## src/rtl/spi_slave_param_if.sv

```systemverilog
// Purpose : Bundles the SPI pins and parallel TX/RX handshake of spi_slave_param.
// Ports   : sck, sl_se (active low), s_MOSI, s_MISO   - SPI pins
//           mode[1:0] = {CPOL,CPHA}                   - transfer mode
//           tx_data/tx_valid/tx_ready                 - TX holding buffer write
//           rx_data/rx_valid                          - received word + strobe
//           tx_underrun, busy                         - status
// Modports: slave (the SPI slave core), master (master pins + host logic).
interface spi_slave_param_if #(
  parameter int DATA_W = 8
);
  logic              sck;
  logic              sl_se;
  logic              s_MOSI;
  logic              s_MISO;
  logic [1:0]        mode;
  logic [DATA_W-1:0] tx_data;
  logic              tx_valid;
  logic              tx_ready;
  logic [DATA_W-1:0] rx_data;
  logic              rx_valid;
  logic              tx_underrun;
  logic              busy;

  modport slave (
    input  sck, sl_se, s_MOSI, mode, tx_data, tx_valid,
    output s_MISO, tx_ready, rx_data, rx_valid, tx_underrun, busy
  );

  modport master (
    output sck, sl_se, s_MOSI, mode, tx_data, tx_valid,
    input  s_MISO, tx_ready, rx_data, rx_valid, tx_underrun, busy
  );
endinterface

```

## src/rtl/spi_slave_param.sv

```systemverilog
// Purpose : Parametrised SPI slave supporting all four CPOL/CPHA modes, DATA_W-bit
//           words and back-to-back multi-word bursts. SPI pins are synchronised into
//           the clk domain and edge-detected; clk must run >= 8x the sck frequency.
// Ports   : clk  - system clock
//           rst  - asynchronous, active-high reset
//           bus  - spi_slave_param_if.slave (SPI pins, mode, TX buffer, RX strobe,
//                  tx_underrun, busy)
// Params  : DATA_W (>=2), SYNC_STAGES (>=2), TX_IDLE (word sent on TX underrun)
// Config  : define SPI_SLAVE_MSB_FIRST_EN for MSB-first shifting; default is LSB first.
module spi_slave_param #(
  parameter int                DATA_W      = 8,
  parameter int                SYNC_STAGES = 2,
  parameter logic [DATA_W-1:0] TX_IDLE     = {(DATA_W/2){2'b10}}
) (
  input logic              clk,
  input logic              rst,
  spi_slave_param_if.slave bus
);

  localparam int CNT_W = $clog2(DATA_W);

  typedef enum logic [1:0] {
    S_IDLE,
    S_ARM,
    S_XFER
  } state_t;

  // Synchronisers and edge history
  logic [SYNC_STAGES-1:0] r_sck_sync;
  logic [SYNC_STAGES-1:0] r_sel_sync;
  logic [SYNC_STAGES-1:0] r_mosi_sync;
  logic                   r_sck_d;
  logic                   r_sel_d;

  // Core state
  state_t            r_state;
  logic [1:0]        r_mode;
  logic [CNT_W-1:0]  r_bcnt;
  logic [DATA_W-1:0] r_tx_sr;
  logic [DATA_W-1:0] r_rx_sr;
  logic [DATA_W-1:0] r_buf;
  logic              r_buf_full;
  logic [DATA_W-1:0] r_rx_data;
  logic              r_rx_valid;
  logic              r_tx_underrun;
  logic              r_busy;

  logic              w_sck;
  logic              w_sel_n;
  logic              w_mosi;
  logic              w_rise;
  logic              w_fall;
  logic              w_lead;
  logic              w_trail;
  logic              w_sample;
  logic              w_drive;
  logic              w_sel_fall;
  logic              w_load;
  logic              w_wr;
  logic [DATA_W-1:0] w_rx_next;
  logic [DATA_W-1:0] w_tx_next;
  logic              w_tx_bit;

  // Select sync resets to deselected so a low pin right after reset still
  // produces a 1->0 select event.
  always_ff @(posedge clk or posedge rst) begin
    if (rst) begin
      r_sck_sync  <= '0;
      r_sel_sync  <= '1;
      r_mosi_sync <= '0;
      r_sck_d     <= 1'b0;
      r_sel_d     <= 1'b1;
    end else begin
      r_sck_sync  <= {r_sck_sync[SYNC_STAGES-2:0], bus.sck};
      r_sel_sync  <= {r_sel_sync[SYNC_STAGES-2:0], bus.sl_se};
      r_mosi_sync <= {r_mosi_sync[SYNC_STAGES-2:0], bus.s_MOSI};
      r_sck_d     <= w_sck;
      r_sel_d     <= w_sel_n;
    end
  end

  assign w_sck      = r_sck_sync[SYNC_STAGES-1];
  assign w_sel_n    = r_sel_sync[SYNC_STAGES-1];
  assign w_mosi     = r_mosi_sync[SYNC_STAGES-1];
  assign w_rise     = w_sck & ~r_sck_d;
  assign w_fall     = ~w_sck & r_sck_d;
  assign w_sel_fall = r_sel_d & ~w_sel_n;

  // Edge roles follow the mode latched at ARM, not the live mode input.
  assign w_lead   = r_mode[1] ? w_fall : w_rise;
  assign w_trail  = r_mode[1] ? w_rise : w_fall;
  assign w_sample = r_mode[0] ? w_trail : w_lead;
  assign w_drive  = r_mode[0] ? w_lead  : w_trail;

  // ARM preloads for CPHA=0 using the mode being latched in that same cycle.
  assign w_load = ~w_sel_n &
                  (((r_state == S_ARM) & ~bus.mode[0]) |
                   ((r_state == S_XFER) & w_drive & (r_bcnt == '0)));
  assign w_wr   = bus.tx_valid & ~r_buf_full;

`ifdef SPI_SLAVE_MSB_FIRST_EN
  assign w_rx_next = {r_rx_sr[DATA_W-2:0], w_mosi};
  assign w_tx_next = {r_tx_sr[DATA_W-2:0], 1'b0};
  assign w_tx_bit  = r_tx_sr[DATA_W-1];
`else
  assign w_rx_next = {w_mosi, r_rx_sr[DATA_W-1:1]};
  assign w_tx_next = {1'b0, r_tx_sr[DATA_W-1:1]};
  assign w_tx_bit  = r_tx_sr[0];
`endif

  always_ff @(posedge clk or posedge rst) begin
    if (rst) begin
      r_state       <= S_IDLE;
      r_mode        <= '0;
      r_bcnt        <= '0;
      r_tx_sr       <= '0;
      r_rx_sr       <= '0;
      r_buf         <= '0;
      r_buf_full    <= 1'b0;
      r_rx_data     <= '0;
      r_rx_valid    <= 1'b0;
      r_tx_underrun <= 1'b0;
      r_busy        <= 1'b0;
    end else begin
      r_rx_valid    <= 1'b0;
      r_tx_underrun <= 1'b0;

      // A write in the same cycle as a load refills the buffer; the load
      // itself still takes the previous content.
      if (w_wr) begin
        r_buf      <= bus.tx_data;
        r_buf_full <= 1'b1;
      end else if (w_load && r_buf_full) begin
        r_buf_full <= 1'b0;
      end

      if (w_load) begin
        if (r_buf_full) begin
          r_tx_sr <= r_buf;
        end else begin
          r_tx_sr       <= TX_IDLE;
          r_tx_underrun <= 1'b1;
        end
      end

      if (w_sel_n) begin
        r_state <= S_IDLE;
        r_busy  <= 1'b0;
        r_bcnt  <= '0;
      end else begin
        unique case (r_state)
          S_IDLE: begin
            if (w_sel_fall) begin
              r_state <= S_ARM;
              r_busy  <= 1'b1;
              r_bcnt  <= '0;
            end
          end
          S_ARM: begin
            r_mode  <= bus.mode;
            r_state <= S_XFER;
          end
          S_XFER: begin
            if (w_sample) begin
              r_rx_sr <= w_rx_next;
              if (r_bcnt == CNT_W'(DATA_W-1)) begin
                r_bcnt     <= '0;
                r_rx_data  <= w_rx_next;
                r_rx_valid <= 1'b1;
              end else begin
                r_bcnt <= r_bcnt + 1'b1;
              end
            end else if (w_drive && (r_bcnt != '0)) begin
              r_tx_sr <= w_tx_next;
            end
          end
          default: begin
            r_state <= S_IDLE;
            r_busy  <= 1'b0;
          end
        endcase
      end
    end
  end

  assign bus.s_MISO      = r_busy & w_tx_bit;
  assign bus.tx_ready    = ~r_buf_full;
  assign bus.rx_data     = r_rx_data;
  assign bus.rx_valid    = r_rx_valid;
  assign bus.tx_underrun = r_tx_underrun;
  assign bus.busy        = r_busy;

endmodule

```

## src/flat_wrapper.sv

```systemverilog
// flat-port wrapper written by rule: the top's interface ports become plain ports
module spi_slave_param_flat 
#(
  parameter int                DATA_W      = 8,
  parameter int                SYNC_STAGES = 2,
  parameter logic [DATA_W-1:0] TX_IDLE     = {(DATA_W/2){2'b10}}
)
  (clk, rst, bus_sck, bus_sl_se, bus_s_MOSI, bus_mode, bus_tx_data, bus_tx_valid, bus_s_MISO, bus_tx_ready, bus_rx_data, bus_rx_valid, bus_tx_underrun, bus_busy);
  spi_slave_param_if #(.DATA_W(DATA_W)) bus_i ();
  input logic clk;
  input logic rst;
  input wire logic [$bits(bus_i.sck)-1:0] bus_sck;
  input wire logic [$bits(bus_i.sl_se)-1:0] bus_sl_se;
  input wire logic [$bits(bus_i.s_MOSI)-1:0] bus_s_MOSI;
  input wire logic [$bits(bus_i.mode)-1:0] bus_mode;
  input wire logic [$bits(bus_i.tx_data)-1:0] bus_tx_data;
  input wire logic [$bits(bus_i.tx_valid)-1:0] bus_tx_valid;
  output wire logic [$bits(bus_i.s_MISO)-1:0] bus_s_MISO;
  output wire logic [$bits(bus_i.tx_ready)-1:0] bus_tx_ready;
  output wire logic [$bits(bus_i.rx_data)-1:0] bus_rx_data;
  output wire logic [$bits(bus_i.rx_valid)-1:0] bus_rx_valid;
  output wire logic [$bits(bus_i.tx_underrun)-1:0] bus_tx_underrun;
  output wire logic [$bits(bus_i.busy)-1:0] bus_busy;
  assign bus_i.sck = bus_sck;
  assign bus_i.sl_se = bus_sl_se;
  assign bus_i.s_MOSI = bus_s_MOSI;
  assign bus_i.mode = bus_mode;
  assign bus_i.tx_data = bus_tx_data;
  assign bus_i.tx_valid = bus_tx_valid;
  assign bus_s_MISO = bus_i.s_MISO;
  assign bus_tx_ready = bus_i.tx_ready;
  assign bus_rx_data = bus_i.rx_data;
  assign bus_rx_valid = bus_i.rx_valid;
  assign bus_tx_underrun = bus_i.tx_underrun;
  assign bus_busy = bus_i.busy;
  spi_slave_param #(.DATA_W(DATA_W), .SYNC_STAGES(SYNC_STAGES), .TX_IDLE(TX_IDLE)) u_core (.clk(clk), .rst(rst), .bus(bus_i));
endmodule
```

## config.mk

```make
export PLATFORM = ihp-sg13g2
export DESIGN_NAME = spi_slave_param_flat
export DESIGN_NICKNAME = d
export VERILOG_FILES = /design/src/rtl/spi_slave_param_if.sv /design/src/rtl/spi_slave_param.sv /design/src/flat_wrapper.sv
export SDC_FILE = /design/constraint.sdc
export NUM_CORES = 1
export LEC_CHECK = 0
export BUFFER_PORTS_ARGS = -buffer_cell sg13g2_buf_1
export CORE_UTILIZATION = 35
export CTS_BUF_LIST = sg13g2_buf_8
export DETAILED_ROUTE_END_ITERATION = 16
export PLACE_DENSITY = 0.64
export RECOVER_POWER = 50
export SETUP_SLACK_MARGIN = 0.2
export SLEW_MARGIN = 20
export SYNTH_ARGS = -nofsm -noshare
export SYNTH_HDL_FRONTEND = slang
export SYNTH_SLANG_ARGS = --single-unit
```

## constraint.sdc

```tcl
create_clock -name clk -period 1.5 [get_ports clk]
set_input_delay 0 -clock clk [delete_from_list [all_inputs] [get_ports clk]]
set_output_delay 0 -clock clk [all_outputs]
set_load 0.02 [all_outputs]
```

Word-level counts from Yosys, hierarchy flattened
Cells that the tools add are included.
- reductions and logical operators: 14
- equality and inequality tests: 7
- mux-type cells: 29
- add/sub/neg operators: 1
- bitwise gates (word level): 15
- operators by type and width (cell ; number):
    $mux 8 ; 6
    $mux 1 ; 14
    $mux 3 ; 4
    $and 1x1->1 ; 9
    $ne 3x1->1 const B ; 2
    $pmux 2 s3 ; 1
    $pmux 3 s2 ; 1
    $reduce_and 2->1 ; 3
    $reduce_and 3->1 ; 2
    $reduce_bool 3->1 ; 2
    $not 1->1 ; 5
    $mux 2 ; 2
    $ne 2x1->1 const B ; 2
    $reduce_and 4->1 ; 1
    $add 3x1->3 const B ; 1
    $eq 3x3->1 const B ; 1
    $logic_not 3->1 ; 1
    $eq 2x1->1 const B ; 1
    $eq 2x2->1 const B ; 1
    $logic_and 1x1->1 ; 2
    $logic_not 2->1 ; 1
    $pmux 1 s2 ; 1
    $reduce_bool 2->1 ; 1
    $reduce_or 2->1 ; 1
    $or 1x1->1 ; 1
- register bits after elaboration: 51
- logic and storage cells: 82
- output and inout port bits: 13
- input port bits: 16

Depth between registers and ports, before layout
Gate-level depths: netlist of the first run.
- depth in word-level cells: 13
- gate-level depth with buffers: 8
- gate-level depth less buffers: 5

Least setup slack after synthesis of the first run
Ideal clock, no wire load.
- path kind: register -> register
- from: reg u_core.r_mode[1]
- to: reg u_core.r_tx_sr[2]
- arrival: 1.041 ns
- clock period less this slack: 1.163 ns
- stages on the path, launching flop included: 6
- data required time: 1.378 ns
- slack: 0.337 ns
- path buffers: 0
- setup time: 0.122 ns
- cell sequence: dfrbpq_1 -> xor2_1 -> mux2_1 -> nand2b_1 -> nor2_2 -> mux2_1
- word-level cells in the longest chain between the ends: 11
- elaborated cells on any way between the ends: 14
- those cells by class: mux (9); bitwise (4); reduce/logical (1)
- RTL lines (what ; line ; RTL):
    start, declared ; spi_slave_param.sv:37 ; logic [1:0] r_mode;
    start signal, assigned ; spi_slave_param.sv:160 ; r_mode <= bus.mode;
    $mux 1, on equally long branches ; spi_slave_param.sv:91, spi_slave_param.sv:90 ;
    $mux 1 ; spi_slave_param.sv:93 ; assign w_drive = r_mode[0] ? w_lead : w_trail;
    $and 1x1->1 (2 in series) ; spi_slave_param.sv:98 ; ((r_state == S_XFER) & w_drive & (r_bcnt == '0)));
    $or 1x1->1 ; spi_slave_param.sv:97 ; (((r_state == S_ARM) & ~bus.mode[0]) |
    $and 1x1->1 ; spi_slave_param.sv:96 ; assign w_load = ~w_sel_n &
    $mux 8 ; spi_slave_param.sv:137 ; if (w_load) begin
    $mux 8 ; spi_slave_param.sv:173 ; end else if (w_drive && (r_bcnt != '0)) begin
    $mux 8 ; spi_slave_param.sv:164 ; if (w_sample) begin
    $mux 8 ; spi_slave_param.sv:151 ; unique case (r_state)
    $mux 8 * ; spi_slave_param.sv:146 ; if (w_sel_n) begin
    end signal, assigned ; spi_slave_param.sv:139 ; r_tx_sr <= r_buf;
    end signal, assigned ; spi_slave_param.sv:174 ; r_tx_sr <= w_tx_next;
    end, declared ; spi_slave_param.sv:39 ; logic [DATA_W-1:0] r_tx_sr;
Mark *: on every way between the ends. The rest lies on a longest branch, timed or not.
A chain may end at the register's enable or synchronous reset.

Final worst setup path of the first run
- from: reg u_core.r_mode[0]
- to: reg u_core.r_tx_sr[1]
- word-level cells in the longest chain between the ends: 10
- elaborated cells on any way between the ends: 12
- those cells by class: mux (7); bitwise (4); reduce/logical (1)
- RTL lines (what ; line):
    $mux 1 ; spi_slave_param.sv:93
    $and 1x1->1 (2 in series) ; spi_slave_param.sv:98
    $or 1x1->1 ; spi_slave_param.sv:97
    $and 1x1->1 ; spi_slave_param.sv:96
    $mux 8 ; spi_slave_param.sv:137
    $mux 8 ; spi_slave_param.sv:173
    $mux 8 ; spi_slave_param.sv:164
    $mux 8 ; spi_slave_param.sv:151
    $mux 8 * ; spi_slave_param.sv:146
Marks and branches as above.

==> metrics.yaml, run 1 <==
run_status: "completed"
path_cells: "xor2_1 > mux2_1 > nand2b_1 > nor2_2 > mux2_1"
hold_violations: 0
diodes: 0
overflow: 0
layout_commonest_cell: "buf_1"
worstHoldStart: "bus_tx_data[7]"
drc: 0
rows: 28
highest_layer: "Metal4"
cp.required_ns: 1.56
metal2_length_mm: 3.45
dieArea_um2: 20700
vias: 1583
grt_pass1_wl_mm: 10.1
rsz0062_at_grt: "false"
seq_area_um2: 2450
skew_ns: 0.00399
drt-total-wl_mm: 6.24
clk_pin_slew_ns: 0.03
r2r_cells: 5
nets: 282
timing.critical_path.buf_inv: 0
die_y_um: 144
yosysUniqueCellTypes: 29
viasPerCell: 5.86
h-tree-depth: 3
drtAntennaViolNets: 0
worstSetupPathType: "reg2reg"
finalCritPeriodShare_pct: 80.8
syn2layout_area_growth_pct: 17.7
wire_per_inst_um: 23.1
worstSetupStartpointType: "register"
path_max_fanout: 6
crit_slowest_cell: "dfrbpq_1"
reg2reg_slack_ns: 0.29
initial_utilization_pct: 36.0
reg2reg_to: "u_core.r_tx_sr[1]"
worstReg2RegStart: "u_core.r_mode[0]"
die_width_um: 144
drv_fanout: 0
drive_gt1_share_pct: 8.89
cts_tree: "built"
critPathLaunch: "u_core.r_mode[0]"
dpl_cell_area_um2: 4420
ys_seq_area_share_pct: 59.2
grt_max_degree: 9
tightest_slew_ns: 0.318
powerDensity_nw_per_um2: 744
hold_depth: 2
synth_cells: 199
routed-wl-metal3_mm: 2.71
critical-path-max-stage-delay_ns: 0.23
syn_avg_cell_area_um2: 20.8
setup_tns_ns: 0
place_hpwl_mm: 4.81
post-place-ws_ns: 0.0489
cp_top_family: "multiplexers"
tap_cells: 0
worstHoldPathType: "in2reg"
synth_nets: 215
antenna_found_initial: 0
fin_ws_ns: 0.287
finalInstanceArea_um2: 4870
grt_pass1_vias: 1696
fmax_mhz: 825
endpoint_kind: "register"
synth_area_um2: 4140
core_um2: 11500
slew_viol_final: 0
cts_buffers: 9
worst_hold_slack_ns: 0.0142
fillers: 688
report.power.total_w: 0.00362
yosys_warnings: 1
min_period_ns: 1.21
cpMostUsedCell: "mux2_1"
leakage_nw: 440
io_buffers: 28
metal4WireLength_um: 81
num_io_pins: 29
drt_pass1_iterations: 4
multiInputGateArea_um2: 1580
finalSetupViolations: 0
irDropWorstVdd_mv: 4.36
drt_iter0_markers: 58
slew_headroom_pct: 87.3
gp_congestion: 0.458
max_cap_violations: 0
arrival_ns: 1.27
clock-sinks: 50
cts_buffer_depth: 2
holdPathEnd: "u_core.r_buf[7]"
ys_ff_latch: 50
clk_latency_ns: 0.17
layout.cells.most_common_list: "buf_1 (52), dfrbpq_1 (49), mux2_1 (30), inv_1 (16), nor2_1 (11)"
root_buffer: "buf_8"
grt_usage_pct: 4.42
logic make-up after synthesis:
logic type	after synthesis	share of synthesized area, %
flops	50	59.2
xor+xnor	2	0.701
mux	31	13.6
compound gates	21	5.26
buf+inv	18	3.24
simple gates	77	18.0
layout make-up:
type | count | area share (%)
Sequential cell | 50 | 50.3
Timing Repair Buffer | 64 | 11.1
Inverter | 10 | 1.12
Clock inverter | 6 | 0.670
Multi-Input combinational cell | 131 | 32.4
Clock buffer | 9 | 4.36
synth_stat cells (all sizes together):
library cell | instances | share of area [%]
nand3b | 2 | 0.61
inv | 10 | 1.3
and2 | 2 | 0.44
mux2 | 31 | 14
nand3 | 6 | 1.3
nor4 | 4 | 1.6
dfrbpq | 50 | 59
nand2b | 4 | 0.88
or2 | 7 | 1.5
buf | 8 | 1.9
nor2b | 6 | 1.3
o21ai | 10 | 2.2
xnor2 | 1 | 0.35
and3 | 3 | 0.92
nand4 | 6 | 1.6
nand2 | 8 | 1.5
a22oi | 3 | 0.79
nor3 | 11 | 2.4
a221oi | 2 | 0.70
xor2 | 1 | 0.35
and4 | 4 | 1.4
a21o | 3 | 0.92
nor2 | 14 | 2.5
a21oi | 3 | 0.66
sequential cells by signal (all words and copies together) (netlist names):
name                    flops
u_core.r_buf                8
u_core.r_buf_full           1
u_core.r_sel_d              1
u_core.bus.tx_underrun      1
u_core.bus.busy             1
u_core.r_sel_sync           2
u_core.r_tx_sr              8
u_core.r_rx_sr              7
u_core.bus.rx_valid         1
u_core.r_mosi_sync          2
u_core.r_mode               2
u_core.bus.rx_data          8
u_core.r_sck_sync           2
u_core.r_sck_d              1
u_core.r_bcnt               3
u_core.r_state              2
power by group:
| part | internal, W | switching (W) |
|---|---|---|
| combinational | 0.000304 | 0.000263 |
| clock | 0.000453 | 0.000315 |
| sequential | 0.00215 | 0.000134 |
| total | 0.00291 | 0.000712 |
metal layers:
metal / vias up / track usage [%]
Metal1: 881 / -
Metal2: 680 / 11.2
Metal3: 22 / 6.94
Metal4: 0 / 0.0452
Metal5: - / 0
worst max path at each step:
stage | end | slack [ns] | cells after the start
after floorplan | u_core.r_tx_sr[2] | 0.34 | 5
after global placement | u_core.bus.rx_data[7] | 0.13 | 4
after detailed placement | u_core.bus.rx_data[5] | 0.05 | 4
after CTS | u_core.r_tx_sr[1] | 0.21 | 6
after global routing | u_core.r_tx_sr[4] | 0.19 | 8
final | u_core.r_tx_sr[1] | 0.29 | 5
repair_timing:
| item | 4_1_cts | 5_1_grt |
|---|---|---|
| gates cloned | 0 | 0 |
| pin swaps | 3 | 3 |
| hold buffers | 6 | 1 |
| resized for setup | 1 | 7 |
| setup endpoints to repair | 15 | 13 |
| endpoints found under the hold margin | 6 | 1 |
| setup buffers | 5 | 3 |
per-stage QoR:
step	std cells	util (%)
final	270	42.4
after global routing	270	42.4
after CTS	266	41.9
after detailed placement	240	38.5
after global placement	240	38.5
after floorplan	199	-
Note: power is estimated with default switching activity, not from simulation.
==> run 2, diff against run 1 <==
==> constraint.sdc (replaced) <==
create_clock -name clk -period 1.2 [get_ports clk]
set_input_delay 0 -clock clk [delete_from_list [all_inputs] [get_ports clk]]
set_output_delay 0 -clock clk [all_outputs]
set_load 0.02 [all_outputs]
==> run 2 against run 1 <==
The run now ends with negative setup slack unresolved; global-route usage grew 0.37 points; non-clock buffer count grew 48; fmax is essentially flat; final area is 11% higher; via count grew 12%; total power rose by 32%; sequential power increased by 25%; sequential cell count unchanged; worst setup slack worse by 0.30 ns; sequential share of layout area decreased by 4.7 points; die area did not move; critical endpoint unchanged.
==> metrics.yaml, run 2 (same netlist as run 1, synthesis figures left out) <==
run_status: "complete, but fails checks"
failed_checks: "negative setup slack"
grt_max_degree: 9  # unchanged
initial_utilization_pct: 36.0  # unchanged
stdcell_count: 318  # +18%
worstSetupPathType: "reg2reg"
leakage_nw: 415  # -5.6%
highest_layer: "Metal4"
critical-path-max-stage-delay_ns: 0.20  # -0.03 ns
path_max_fanout: 8  # +2
post-place-ws_ns: -0.112  # -0.161 ns
grt_pass1_vias: 1737  # +2.4%
drtAntennaViolNets: 0  # unchanged
overflow: 0  # unchanged
endpoint_kind: "register"
clk_pin_slew_ns: 0.03  # about the same
worstReg2RegStart: "u_core.r_mode[0]"
finalSetupViolations: 1  # +1
antenna_found_initial: 0  # unchanged
power_frac_comb_pct: 19.5  # +3.8 points
skew_ns: 0.00362  # -0.000365 ns
syn2layout_area_growth_pct: 30.3
critPathLaunch: "u_core.r_mode[0]"
wire_per_inst_um: 22.1  # -4.4%
crit_slowest_cell: "dfrbpq_2"
dpl_cell_area_um2: 4570  # +3.3%
drc: 0  # unchanged
gp_congestion: 0.464  # +1.3%
metal2_length_mm: 4.02  # +16%
worstHoldPathType: "in2reg"
h-tree-depth: 3  # unchanged
layout_commonest_cell: "buf_1"
p_int_w: 0.00379  # +30%
min_period_ns: 1.21  # -0.000121 ns
seq_power_share_pct: 60.3  # -2.9 points
dp.cells: 257  # +7.1%
powerDensity_nw_per_um2: 884  # +19%
rows: 28  # unchanged
layout.cells.most_common_list: "buf_1 (85), dfrbpq_1 (44), mux2_1 (31), inv_1 (16), buf_8 (15)"
slew_headroom_pct: 90.3  # +3.0 points
io_buffers: 28  # unchanged
cp.required_ns: 1.26  # -0.30 ns
metal4WireLength_um: 122  # +51%
tap_cells: 0  # unchanged
tightest_slew_ns: 0.243  # -0.0754 ns
rsz0062_at_grt: "true"
clk_latency_ns: 0.17  # about the same
dieArea_um2: 20700  # unchanged
worstHoldStart: "bus_tx_data[7]"
grt_pass1_wl_mm: 10.8  # +6.7%
grt_usage_pct: 4.79  # +0.37 points
fmax_mhz: 825  # about the same
path_cells: "buf_8 > nor2b_1 > a221oi_1 > buf_2 > buf_1 > and4_1 > nor4_2 > mux2_1"
drv_fanout: 0  # unchanged
vias: 1776  # +12%
clock-sinks: 50  # unchanged
max_cap_violations: 0  # unchanged
drive_gt1_share_pct: 16.0  # +7.1 points
irDropWorstVdd_mv: 5.94  # +36%
root_buffer: "buf_8"
finalCritPeriodShare_pct: 101  # +20 points
cts_tree: "built"
diodes: 0  # unchanged
drt-total-wl_mm: 7.02  # +13%
die_y_um: 144  # unchanged
sw_frac_of_total_pct: 20.4  # +0.76 points
cts_buffer_depth: 2  # unchanged
nets: 330  # +17%
viasPerCell: 5.58  # -4.7%
worstSetupStartpointType: "register"
cp_top_family: "buffers and inverters"
p_switching_w: 0.000973  # +37%
cts_buffers: 9  # unchanged
clockPowerShare_pct: 20.1  # -1.1 points
slew_viol_final: 0  # unchanged
core_um2: 11500  # unchanged
place_hpwl_mm: 4.99  # +3.7%
fin_ws_ns: -0.0125  # -0.300 ns
arrival_ns: 1.27  # about the same
timing.critical_path.buf_inv: 3  # +3
routed-wl-metal3_mm: 2.88  # +6.5%
finalInstanceArea_um2: 5390  # +11%
drt_iter0_markers: 67  # +16%
drt_pass1_iterations: 4  # unchanged
hold_violations: 0  # unchanged
die_width_um: 144  # unchanged
fillers: 663  # -3.6%
num_io_pins: 29  # unchanged
==> run 2: changes by cell type in the layout (fill, tap and decap cells not counted), moves of 2 or more <==
cell / change
a21oi_1: -2
dfrbpq_1: -5
buf_1: +33
nor3_2: +2
a21oi_2: +2
buf_2: +9
dfrbpq_2: +5
buf_8: +6
nor3_1: -2
==> run 2: per-stage QoR <==
step	total power [W]	hold slack, ns	utilization (%)	setup TNS [ns]
finish	0.00477	0.0137	47.0	-0.0125
global route	0.00499	0.000377	47.0	-0.928
CTS	0.00469	0.00286	44.8	-0.00332
detailed placement	0.00359	0.0855	39.8	-1.07
global placement	0.00357	0.0851	39.8	-0.652
floorplan	0.00337	0.0322	-	0
==> run 2: layout make-up <==
| type | instances | area, µm² | share of cell area, % |
|---|---|---|---|
| Clock inverter | 6 | 32.7 | 0.605 |
| Multi-Input combinational cell | 131 | 1630 | 30.2 |
| Sequential cell | 50 | 2460 | 45.6 |
| Clock buffer | 9 | 212 | 3.94 |
| Inverter | 10 | 54.4 | 1.01 |
| Timing Repair Buffer | 112 | 1010 | 18.7 |
==> run 2: metal layers <==
metal	GRT usage [%]	vias up
Metal5	0	-
Metal1	-	984
Metal2	12.7	757
Metal4	0	0
Metal3	7.08	35
==> run 2: path summary, 6_finish.rpt <==
check | to | slack (ns) | cells after the start
min in group asynchronous | u_core.bus.rx_data[6] | 0.22 | 3
max in group asynchronous | u_core.r_buf[2] | 0.68 | 4
worst min register to register | u_core.r_mosi_sync[1] | 0.19 | 0
worst max-delay path | u_core.r_tx_sr[1] | -0.01 | 8
worst min-delay path | u_core.r_buf[7] | 0.01 | 2
worst max register to register | u_core.r_tx_sr[1] | -0.01 | 8
==> run 2: power groups by stage <==
stage               Clock, W  Combinational, W  Sequential, W
floorplan                  0          0.000550        0.00282
global placement           0          0.000697        0.00287
detailed placement         0          0.000709        0.00288
CTS                 0.000985          0.000837        0.00286
global route         0.00105           0.00103        0.00291
finish              0.000960          0.000931        0.00287
==> run 2: repair_timing <==
action                                  in CTS  in global routing
pin swaps                                   19                 16
hold buffers                                 6                  2
setup buffers                               19                 19
endpoints found under the setup margin      28                 29
resized for setup                           13                 20
hold endpoints to repair                     6                  2
==> run 3, diff against run 2 <==
--- a/config.mk
+++ b/config.mk
@@ -5,10 +5,12 @@
 export SDC_FILE = /design/constraint.sdc
 export NUM_CORES = 1
 export LEC_CHECK = 0
+export ABC_AREA = 0
 export BUFFER_PORTS_ARGS = -buffer_cell sg13g2_buf_1
 export CORE_UTILIZATION = 35
 export CTS_BUF_LIST = sg13g2_buf_8
 export DETAILED_ROUTE_END_ITERATION = 16
+export MAX_ROUTING_LAYER = Metal4
 export PLACE_DENSITY = 0.64
 export RECOVER_POWER = 50
 export SETUP_SLACK_MARGIN = 0.2
==> run 3 against run 2 <==
The flow now finishes without violations; sequential share of layout area unchanged; clock power rose by 0.4%; combinational power barely moved; critical path depth stayed put; clock-buffer cell count unchanged; largest power group unchanged; highest routed layer unchanged.
==> metrics.yaml, run 3 (same netlist as run 1, synthesis figures left out) <==
run_status: "completed"
max_cap_violations: 0  # unchanged
power_frac_comb_pct: 19.5  # about the same
fin_ws_ns: 0.00622  # +0.0187 ns
die_y_um: 144  # unchanged
skew_ns: 0.00364  # +0.0000120 ns
die_width_um: 144  # unchanged
nets: 330  # unchanged
hold_violations: 0  # unchanged
clockPowerShare_pct: 20.2  # about the same
slew_headroom_pct: 90.4  # about the same
finish.utilization_pct: 47.0  # unchanged
layout.cells.most_common_list: "buf_1 (85), dfrbpq_1 (44), mux2_1 (31), inv_1 (16), buf_8 (15)"
path_max_fanout: 8  # unchanged
arrival_ns: 1.25  # -0.02 ns
h-tree-depth: 3  # unchanged
layout_commonest_cell: "buf_1"
core_um2: 11500  # unchanged
grt_usage_pct: 6.64  # +1.8 points
grt_max_degree: 9  # unchanged
overflow: 0  # unchanged
clock-sinks: 50  # unchanged
report.power.total_w: 0.00477  # about the same
wire_per_inst_um: 22.1  # about the same
clk_latency_ns: 0.17  # about the same
clk_pin_slew_ns: 0.03  # about the same
grt_pass1_vias: 1744  # +0.40%
rows: 28  # unchanged
drt_pass1_iterations: 4  # unchanged
rsz0062_at_grt: "true"
tightest_slew_ns: 0.242  # -0.00121 ns
dieArea_um2: 20700  # unchanged
leakage_nw: 415  # unchanged
powerDensity_nw_per_um2: 884  # about the same
endpoint_kind: "register"
worstHoldPathType: "in2reg"
cts_buffer_depth: 2  # unchanged
initial_utilization_pct: 36.0  # unchanged
slew_viol_final: 0  # unchanged
drive_gt1_share_pct: 16.0  # unchanged
worst_hold_slack_ns: 0.0126  # -0.00114 ns
min_period_ns: 1.19  # -0.0187 ns
cp.required_ns: 1.26  # about the same
syn2layout_area_growth_pct: 30.3  # unchanged
vias: 1798  # +1.2%
drt_iter0_markers: 74  # +10%
sw_frac_of_total_pct: 20.5  # +0.071 points
post-place-ws_ns: -0.112  # unchanged
finalInstanceArea_um2: 5390  # unchanged
cts_buffers: 9  # unchanged
worstSetupPathType: "reg2reg"
drt-total-wl_mm: 7.02  # about the same
io_buffers: 28  # unchanged
grt_pass1_wl_mm: 10.8  # +0.14%
num_io_pins: 29  # unchanged
finalSetupViolations: 0  # -1
viasPerCell: 5.65  # +1.2%
place_hpwl_mm: 4.99  # unchanged
drtAntennaViolNets: 0  # unchanged
irDropWorstVdd_mv: 5.95  # +0.27%
dpl_cell_area_um2: 4570  # unchanged
p_int_w: 0.00379  # about the same
finalCritPeriodShare_pct: 99.5  # -1.6 points
diodes: 0  # unchanged
fmax_mhz: 838  # +1.6%
p_switching_w: 0.000977  # +0.43%
drc: 0  # unchanged
root_buffer: "buf_8"
tap_cells: 0  # unchanged
drv_fanout: 0  # unchanged
antenna_found_initial: 0  # unchanged
seq_power_share_pct: 60.3  # about the same
worstSetupStartpointType: "register"
cts_tree: "built"
gp_congestion: 0.574  # +24%
run 3: cell counts in the layout (fill, tap and decap cells not counted):
Identical to the previous run, type by type.
run 3: final timing paths:
path	start	to	cells past startpoint	slack (ns)
worst max-delay path	u_core.r_mode[0]	u_core.r_tx_sr[1]	8	0.006
worst min-delay path	bus_tx_data[7]	u_core.r_buf[7]	2	0.01
worst max register to register	u_core.r_mode[0]	u_core.r_tx_sr[1]	8	0.006
worst min register to register	u_core.r_mosi_sync[0]	u_core.r_mosi_sync[1]	0	0.19
max in group asynchronous	rst	u_core.r_buf[6]	4	0.68
min in group asynchronous	rst	u_core.bus.rx_data[6]	3	0.22
run 3: through the flow:
step                      setup TNS, ns  cells
after floorplan                       0    199
after global placement           -0.652    257
after detailed placement          -1.07    257
after CTS                      -0.00332    297
after global routing             -0.928    318
final                                 0    318
run 3: layout make-up:
class	instances	area (µm²)
Multi-Input combinational cell	131	1630
Timing Repair Buffer	112	1010
Sequential cell	50	2460
Inverter	10	54.4
Fill cell	663	6090
Clock buffer	9	212
Clock inverter	6	32.7
run 3: critical path, cell delays in order, from the launching register on:
cell and delay [ns]:
dfrbpq_2 0.20, buf_8 0.08, nor2b_1 0.07, a221oi_1 0.15
buf_2 0.15, buf_1 0.08, nor3_1 0.04, nor4_2 0.17
mux2_1 0.13
run 3: repair_timing:
action,4_1_cts,5_1_grt
setup buffers,19,19
cloned,0,0
pin swaps,19,16
endpoints found under the setup margin,28,29
endpoints found under the hold margin,6,2
hold buffers,6,2
gates resized for setup,13,20
run 3: power groups by stage:
stage | combinational (W) | sequential, W | clock, W
global route | 0.00103 | 0.00291 | 0.00105
CTS | 0.000837 | 0.00286 | 0.000985
finish | 0.000930 | 0.00288 | 0.000964
global placement | 0.000697 | 0.00287 | 0
floorplan | 0.000550 | 0.00282 | 0
detailed placement | 0.000709 | 0.00288 | 0
run 3: per-layer routing:
layer / global-route usage, % / up-vias / wire [µm]
Metal5: - / - / 0
Metal4: 0 / 0 / 199
Metal3: 7.08 / 36 / 2910
Metal2: 12.7 / 774 / 3910
Metal1: - / 988 / -
